--- src/rtl/perf_pkg.sv ---
// perf_pkg: constants shared by the performance counter bank and its users.
//   CH_*      : channel index assignments (clock, retired instruction, cache hit)
//   DEF_*     : default bank geometry
//   MODE_*    : values for the SATURATE parameter
package perf_pkg;

  localparam int unsigned CH_CLK  = 0;
  localparam int unsigned CH_INST = 1;
  localparam int unsigned CH_HIT  = 2;

  localparam int unsigned DEF_NUM_CH = 3;
  localparam int unsigned DEF_WIDTH  = 8;

  localparam int unsigned MODE_WRAP = 0;
  localparam int unsigned MODE_SAT  = 1;

endpackage

--- src/rtl/perf_counter_ch.sv ---
// perf_counter_ch: one event counter with a sticky overflow flag.
//   clk, rst (async, active-low)
//   en   : global run gate
//   clr  : synchronous clear of cnt and ovf (beats increment)
//   inc  : event strobe, one increment per cycle
//   cnt  : live count
//   ovf  : sticky overflow, set when an increment is attempted at all-ones
module perf_counter_ch
  import perf_pkg::*;
#(
  parameter int unsigned WIDTH    = DEF_WIDTH,
  parameter int unsigned SATURATE = MODE_WRAP
) (
  input  logic             clk,
  input  logic             rst,
  input  logic             en,
  input  logic             clr,
  input  logic             inc,
  output logic [WIDTH-1:0] cnt,
  output logic             ovf
);

  logic at_max;
  assign at_max = &cnt;

  always_ff @(posedge clk or negedge rst) begin
    if (!rst) begin
      cnt <= '0;
      ovf <= 1'b0;
    end else if (clr) begin
      cnt <= '0;
      ovf <= 1'b0;
    end else if (en && inc) begin
      if (at_max) begin
        ovf <= 1'b1;
        if (SATURATE != MODE_SAT) begin
          cnt <= '0;
        end
      end else begin
        cnt <= cnt + WIDTH'(1);
      end
    end
  end

endmodule

--- src/rtl/perf_counter_bank.sv ---
// perf_counter_bank: NUM_CH independent event counters with atomic snapshot.
//   clk, rst (async, active-low)
//   en         : global run gate
//   clr        : synchronous clear of live counters and overflow flags
//   inc        : per-channel event strobes
//   snap       : copy live counters (pre-edge values) into shadow registers
//   rd_sel     : shadow channel to read
//   rd_data    : registered shadow[rd_sel], 0 when rd_sel is out of range
//   cnt_flat   : live counters, channel i at [i*WIDTH +: WIDTH]
//   ovf        : sticky overflow per channel
//   snap_valid : set by the first snapshot after reset
module perf_counter_bank
  import perf_pkg::*;
#(
  parameter int unsigned NUM_CH   = DEF_NUM_CH,
  parameter int unsigned WIDTH    = DEF_WIDTH,
  parameter int unsigned SATURATE = MODE_WRAP,
  parameter int unsigned SEL_W    = (NUM_CH > 1) ? $clog2(NUM_CH) : 1
) (
  input  logic                    clk,
  input  logic                    rst,
  input  logic                    en,
  input  logic                    clr,
  input  logic [NUM_CH-1:0]       inc,
  input  logic                    snap,
  input  logic [SEL_W-1:0]        rd_sel,
  output logic [WIDTH-1:0]        rd_data,
  output logic [NUM_CH*WIDTH-1:0] cnt_flat,
  output logic [NUM_CH-1:0]       ovf,
  output logic                    snap_valid
);

  logic [WIDTH-1:0] live   [NUM_CH];
  logic [WIDTH-1:0] shadow [NUM_CH];
  logic [WIDTH-1:0] rd_next;

  for (genvar i = 0; i < NUM_CH; i++) begin : g_ch
    perf_counter_ch #(
      .WIDTH    (WIDTH),
      .SATURATE (SATURATE)
    ) u_ch (
      .clk (clk),
      .rst (rst),
      .en  (en),
      .clr (clr),
      .inc (inc[i]),
      .cnt (live[i]),
      .ovf (ovf[i])
    );
    assign cnt_flat[i*WIDTH +: WIDTH] = live[i];
  end

  // Shadow captures the registered live values, i.e. before this edge's
  // increment or clear, so snap+clr acts as an atomic read-and-reset.
  always_ff @(posedge clk or negedge rst) begin
    if (!rst) begin
      for (int unsigned i = 0; i < NUM_CH; i++) begin
        shadow[i] <= '0;
      end
      snap_valid <= 1'b0;
    end else if (snap) begin
      for (int unsigned i = 0; i < NUM_CH; i++) begin
        shadow[i] <= live[i];
      end
      snap_valid <= 1'b1;
    end
  end

  // Out-of-range selects match no channel and read as zero.
  always_comb begin
    rd_next = '0;
    for (int unsigned i = 0; i < NUM_CH; i++) begin
      if (rd_sel == SEL_W'(i)) begin
        rd_next = shadow[i];
      end
    end
  end

  always_ff @(posedge clk or negedge rst) begin
    if (!rst) begin
      rd_data <= '0;
    end else begin
      rd_data <= rd_next;
    end
  end

endmodule

--- config.mk ---
export PLATFORM = asap7
export DESIGN_NAME = perf_counter_bank
export DESIGN_NICKNAME = d
export VERILOG_FILES = /design/src/rtl/perf_pkg.sv /design/src/rtl/perf_counter_ch.sv /design/src/rtl/perf_counter_bank.sv
export SDC_FILE = /design/constraint.sdc
export NUM_CORES = 1
export LEC_CHECK = 0
export BUFFER_PORTS_ARGS = -buffer_cell BUFx2_ASAP7_75t_R
export CORE_ASPECT_RATIO = 1.25
export CORE_UTILIZATION = 55
export CORNER = WC
export CTS_BUF_LIST = BUFx4_ASAP7_75t_R BUFx8_ASAP7_75t_R
export CTS_CLUSTER_DIAMETER = 25
export DETAILED_ROUTE_END_ITERATION = 8
export PLACE_DENSITY = 0.78
export SETUP_SLACK_MARGIN = 2.0
export SYNTH_ARGS = -nofsm -noshare
export SYNTH_HDL_FRONTEND = slang
export SYNTH_SLANG_ARGS = --single-unit
--- constraint.sdc ---
# times in ps, capacitances in fF
create_clock -name clk -period 845 [get_ports clk]
set_input_delay 126.75 -clock clk [delete_from_list [all_inputs] [get_ports clk]]
set_output_delay 126.75 -clock clk [all_outputs]
set_load 1 [all_outputs]
==> out/metrics.yaml, run 1 <==
outcome: "finished clean"
clockPowerShare: 0.414
cts_buffers: 9
synth_cells: 291
cp-start-kind: "flip-flop"
die_x_microns: 9.805
ys_seq_elements: 60
fin_crit_ps: 412.3
cts_tree: "built"
grt_pass1_vias: 2591
netlist_area_sq_um: 41.89
nNetsFinal: 404
arrival_ps: 286
grt_setup_unrepaired: "false"
ys_types: 21
areaGrowthSynthToFinish_pct: 20.68
place_congestion: 0.5543
dr_wl_m3_microns: 381
r2r-start: "g_ch[1].u_ch.cnt[1]"
io_buffers: 45
viasPerCell: 5.716
ir_drop_mv: 0.7353
drc_errors: 0
crit_path_cell_trace: "INVx1 -> BUFx2"
grt_pass1_wl_microns: 1177
ctsHoldBuffers: 0
p_sw_w: 0.00003301
ioPinCount: 46
power_w: 0.0001127
p_seq_frac: 0.444
m2_length_microns: 249
wire_per_inst_microns: 1.505
synth_area_leaders: "DFFASRHQNx1 (54%), NAND2x1 (8.4%), INVx1 (6.4%)"
final_cells: 469
synth_area_per_cell_sq_um: 0.1439
drive_gt1_frac: 0.2882
m4_length_microns: 46
vias: 2681
critPathSlowestCell: "DFFASRHQNx1"
clk_pin_slew_ps: 30
clk_latency_ps: 87
root_buffer: "BUFx4"
fin_setup_tns_ps: 0
drt-initial-drc-count: 76
timing.fmax_mhz: 2425
worstPathRequired_ps: 718
yosysWarningCount: 1
row_count: 35
routed_wl_microns: 706
crit_fanout: 9
clock_skew_ps: 5.872
grt_overflow: 0
slew_violations: 0
clockBufferDepth: 2
max-cap-violations: 0
setup_viol: 0
initial_core_util: 0.5700
cts_setup_buffers: 0
drtPass1Iterations: 3
die_h_microns: 11.76
leakage_nw: 481.6
critPathCaptureType: "output port"
p_int_w: 0.00007921
ff2ff_path_depth: 4
die_area_sq_um: 115.3
holdWs_ps: 48.94
grt_max_degree: 35
netlist.area_leader.share: 0.5430
p_per_area_nw_per_um2: 2230
tightestPinTransition_ps: 255.6
ys_seq_area_frac: 0.5430
hold_class: "primary input to async pin"
cp-startpoint: "g_ch[1].u_ch.cnt[0]"
crit_type: "flip-flop to output port"
fin_util: 0.6879
grt_usage: 0.08017
htree_levels: 3
finalHoldViolCount: 0
core-area_sq_um: 73.48
antenna_cells: 0
slew_headroom: 0.2013
switching_share: 0.2929
dp_hpwl_microns: 535.9
worst_path_largest_cell_delay_ps: 138
layout_worst_path_cycle_share: 0.4879
cts_repair_resize_count: 0
synth_top_area_cell: "DFFASRHQNx1"
cts.sinks: 60
ant_nets: 0
fillers: 425
dp.cells: 453
comb_power_share: 0.141
## through the flow
step	cell area [sq um]	setup slack (ps)
after global placement	48.93	417.3
after CTS	50.55	430.7
after global routing	50.55	418.3
final	50.55	432.7
after floorplan	44.47	487.9
after detailed placement	48.93	410.5
## state kept, by name, indices dropped and copies added, names as in the netlist
signal	count
g_ch.u_ch.cnt	24
shadow	24
rd_data	8
g_ch.u_ch.ovf	3
snap_valid	1
## cell type report
type	count	area, sq um	area share
flip-flops and latches	60	22.74	0.4500
multi-input cells	154	15.35	0.3037
repair buffers	47	3.441	0.06807
inverters	62	2.726	0.05394
tie cells	60	2.624	0.05192
well taps	70	2.041	0.04038
clock buffers	14	1.502	0.02971
clock inverters	2	0.1166	0.002307
## kinds of logic (layout without fill, tap and decap cells)
| group | count (synthesis) | in the layout | share of synthesized area |
|---|---|---|---|
| DFF | 60 | 60 | 0.5430 |
| AOI/OAI and AO/OA | 49 | 49 | 0.1288 |
| xor gates and xnor gates | 6 | 6 | 0.02402 |
| other | 1 | 60 | 0.001044 |
| and+or+nand+nor | 99 | 99 | 0.2137 |
| buffers and inverters | 76 | 125 | 0.08945 |
## cell usage in the layout, fill, tap and decap left out, types with 7 or more instances in the layout
cell and instances:
OA21x2 24, INVx1 61, AO21x1 8, BUFx2 46, AND3x1 17, TIEHIx1 60, BUFx4 13, OR2x2 9
AND2x2 13, OAI22x1 9, OR4x1 7, OR3x1 7, DFFASRHQNx1 60, NAND2x1 40
## critical path, delay by kind of cell (launching register included)
kind | cells | cell delay [ps]
buffers and inverters | 2 | 60
flip-flops | 1 | 138
## power groups by stage
stage	logic, W	registers, W	clock network [W]
3_5_place_dp	0.0000159	0.0000512	0
5_1_grt	0.0000170	0.0000503	0.0000491
4_1_cts	0.0000159	0.0000501	0.0000469
6_report	0.0000159	0.0000501	0.0000467
3_3_place_gp	0.0000157	0.0000512	0
2_1_floorplan	0.0000123	0.0000504	0
## cell usage after synthesis
cell type / instances
NAND2x1: 40
OAI22x1: 9
AND3x1: 17
OR4x1: 7
DFFASRHQNx1: 60
BUFx2: 14
TIEHIx1: 1
INVx1: 61
OR2x2: 9
INVx2: 1
AOI21x1: 2
OAI21x1: 6
OR3x1: 7
AND2x4: 1
XNOR2x2: 3
AND2x2: 13
OR5x1: 4
OA21x2: 24
AND3x2: 1
XNOR2x1: 3
AO21x1: 8
## final timing paths
kind | end | slack, ps
max reg2reg | g_ch[1].u_ch.cnt[7] | 460
min in group clk | g_ch[2].u_ch.ovf | 58
max | cnt_flat[8] | 433
min reg2reg | rd_data[0] | 79
max in group asynchronous | shadow[21] | 614
min | g_ch[2].u_ch.ovf | 49
## layer usage
layer | vias up | part of all wire | GRT usage
M4 | 34 | 0.065 | 0.02263
M3 | 132 | 0.54 | 0.1729
M2 | 1466 | 0.35 | 0.1614
M7 | - | 0 | 0
M5 | 0 | 0.041 | 0.03535
M6 | 0 | 0 | 0
M1 | 1049 | - | -
(Power assumes the default switching activity.)
==> run 2, diff against run 1 <==
- clock period: 845 -> 410 ps (I/O delays scaled with it)
==> run 2 against run 1 <==
Combinational power is 120% higher. Critical path depth is 2 higher. Wire length is 1.8% lower. Setup slack worse by 390 ps. Register-to-register slack worse by 420 ps. Worst hold slack worse by 43 ps. Final area is 2.9% higher. Critical path type is now flip-flop to flip-flop. Largest cell class unchanged.
==> out/metrics.yaml, run 2 (synthesis results as in run 1) <==
outcome: "finished clean"
place_congestion: 0.5578
arrival_ps: 433
crit_fanout: 5
fin_crit_ps: 370.7
clk_pin_slew_ps: 31
post-route-cell-area_sq_um: 51.99
slew_headroom: 0.5008
crit_path_cell_trace: "OR5x1 -> OR4x1 -> XNOR2x1 -> AND2x4"
finalHoldViolCount: 0
cts_repair_resize_count: 0
areaGrowthSynthToFinish_pct: 24.12
leakage_nw: 510.8
root_buffer: "BUFx4"
nNetsFinal: 419
io_buffers: 45
dp_hpwl_microns: 526.1
setup_viol: 0
cts_setup_buffers: 0
layout_commonest_cell: "INVx1"
max-cap-violations: 0
slew_violations: 0
p_seq_frac: 0.426
ant_nets: 0
critPathSlowestCell: "DFFASRHQNx1"
p_per_area_nw_per_um2: 4616
placed_area_sq_um: 50.07
viasPerCell: 5.719
grt_setup_unrepaired: "false"
worst_path_largest_cell_delay_ps: 121
crit_type: "flip-flop to flip-flop"
hold_class: "primary input to async pin"
grt_max_degree: 50
clk_latency_ps: 87
worstPathRequired_ps: 473
initial_core_util: 0.5700
ir_drop_mv: 1.614
final_cell_mix: "INVx1 (61), DFFASRHQNx1 (60), TIEHIx1 (60)"
htree_levels: 3
grt_pass1_vias: 2612
p_int_w: 0.0001684
p_sw_w: 0.00007104
clockBufferDepth: 2
timing.fmax_mhz: 2698
cp-start-kind: "flip-flop"
vias: 2768
core-area_sq_um: 73.48
fin_setup_tns_ps: 0
row_count: 35
tightestPinTransition_ps: 159.7
die_x_microns: 9.805
grt_usage: 0.08001
die_area_sq_um: 115.3
clock_skew_ps: 5.655
critPathCaptureType: "flip-flop"
dp.cells: 466
drc_errors: 0
drive_gt1_frac: 0.3140
cts.sinks: 60
cts_tree: "built"
reg2reg_slack_ps: 39
top_regs: "g_ch.u_ch.cnt: 24 flops, shadow: 24 flops, rd_data: 8 flops"
cts_buffers: 9
drtPass1Iterations: 4
pre_cts_ws_ps: 41.52
grt_overflow: 0
clockPowerShare: 0.430
comb_power_share: 0.144
grt_pass1_wl_microns: 1182
antenna_cells: 0
routed_wl_microns: 693
switching_share: 0.2960
wire_per_inst_microns: 1.432
die_h_microns: 11.76
final_cells: 484
layout_setup_ws_ps: 39.30
layout_worst_path_cycle_share: 0.9041
drt-initial-drc-count: 48
fillers: 433
ioPinCount: 46
## run 2: what timing repair did
action | 4_1_cts | 5_1_grt
setup endpoints to repair | 0 | 0
endpoints found under the hold margin | 30 | 0
hold buffers | 2 | 0
## run 2: per-stage QoR
stage          utilization  power (W)  hold slack (ps)
2_1_floorplan            -  0.0001289            33.25
3_3_place_gp        0.6813  0.0001383            83.10
3_5_place_dp        0.6813  0.0001388            83.67
4_1_cts             0.7075  0.0002410            6.868
5_1_grt             0.7075  0.0002483            5.962
6_report            0.7075  0.0002400            5.600
## run 2: power by group through the flow
stage | logic [W] | registers, W | clock network [W]
after global routing | 0.0000368 | 0.000103 | 0.000109
after CTS | 0.0000345 | 0.000102 | 0.000104
after global placement | 0.0000338 | 0.000105 | 0
final | 0.0000345 | 0.000102 | 0.000103
after detailed placement | 0.0000342 | 0.000105 | 0
after floorplan | 0.0000251 | 0.000104 | 0
## run 2: area by class of cell
cell class	count	area [sq um]	share of cell area
flip-flops and latches	60	22.74	0.4375
multi-input cells	154	15.35	0.2953
repair buffers	62	4.724	0.09086
inverters	62	2.726	0.05244
tie cells	60	2.624	0.05048
well taps	70	2.041	0.03926
clock buffers	13	1.545	0.02973
clock inverters	3	0.2333	0.004487
## run 2: worst paths after layout
check / depth (start not counted) / end / start
setup / recovery: 4 / g_ch[2].u_ch.cnt[7] / g_ch[2].u_ch.cnt[4]
hold / removal: 2 / g_ch[2].u_ch.cnt[4] / rst
setup reg to reg: 4 / g_ch[2].u_ch.cnt[7] / g_ch[2].u_ch.cnt[4]
hold reg to reg: 1 / rd_data[7] / shadow[15]
max in group asynchronous: 3 / g_ch[1].u_ch.cnt[0] / rst
min in group clk: 3 / g_ch[0].u_ch.ovf / clr
## run 2: critical path: cells and delay by family, from the launching register on
kind	cells	cell delay, ps
XOR/XNOR	1	23
flip-flops	1	121
AND/OR/NAND/NOR	3	201
## run 2: layer usage
| metal | vias to the layer above | wire length (microns) | GRT usage |
|---|---|---|---|
| M1 | 1081 | - | - |
| M2 | 1492 | 242 | 0.1660 |
| M3 | 157 | 347 | 0.1628 |
| M4 | 38 | 65 | 0.02820 |
| M5 | 0 | 39 | 0.03719 |
| M6 | 0 | 0 | 0 |
| M7 | - | 0 | 0 |
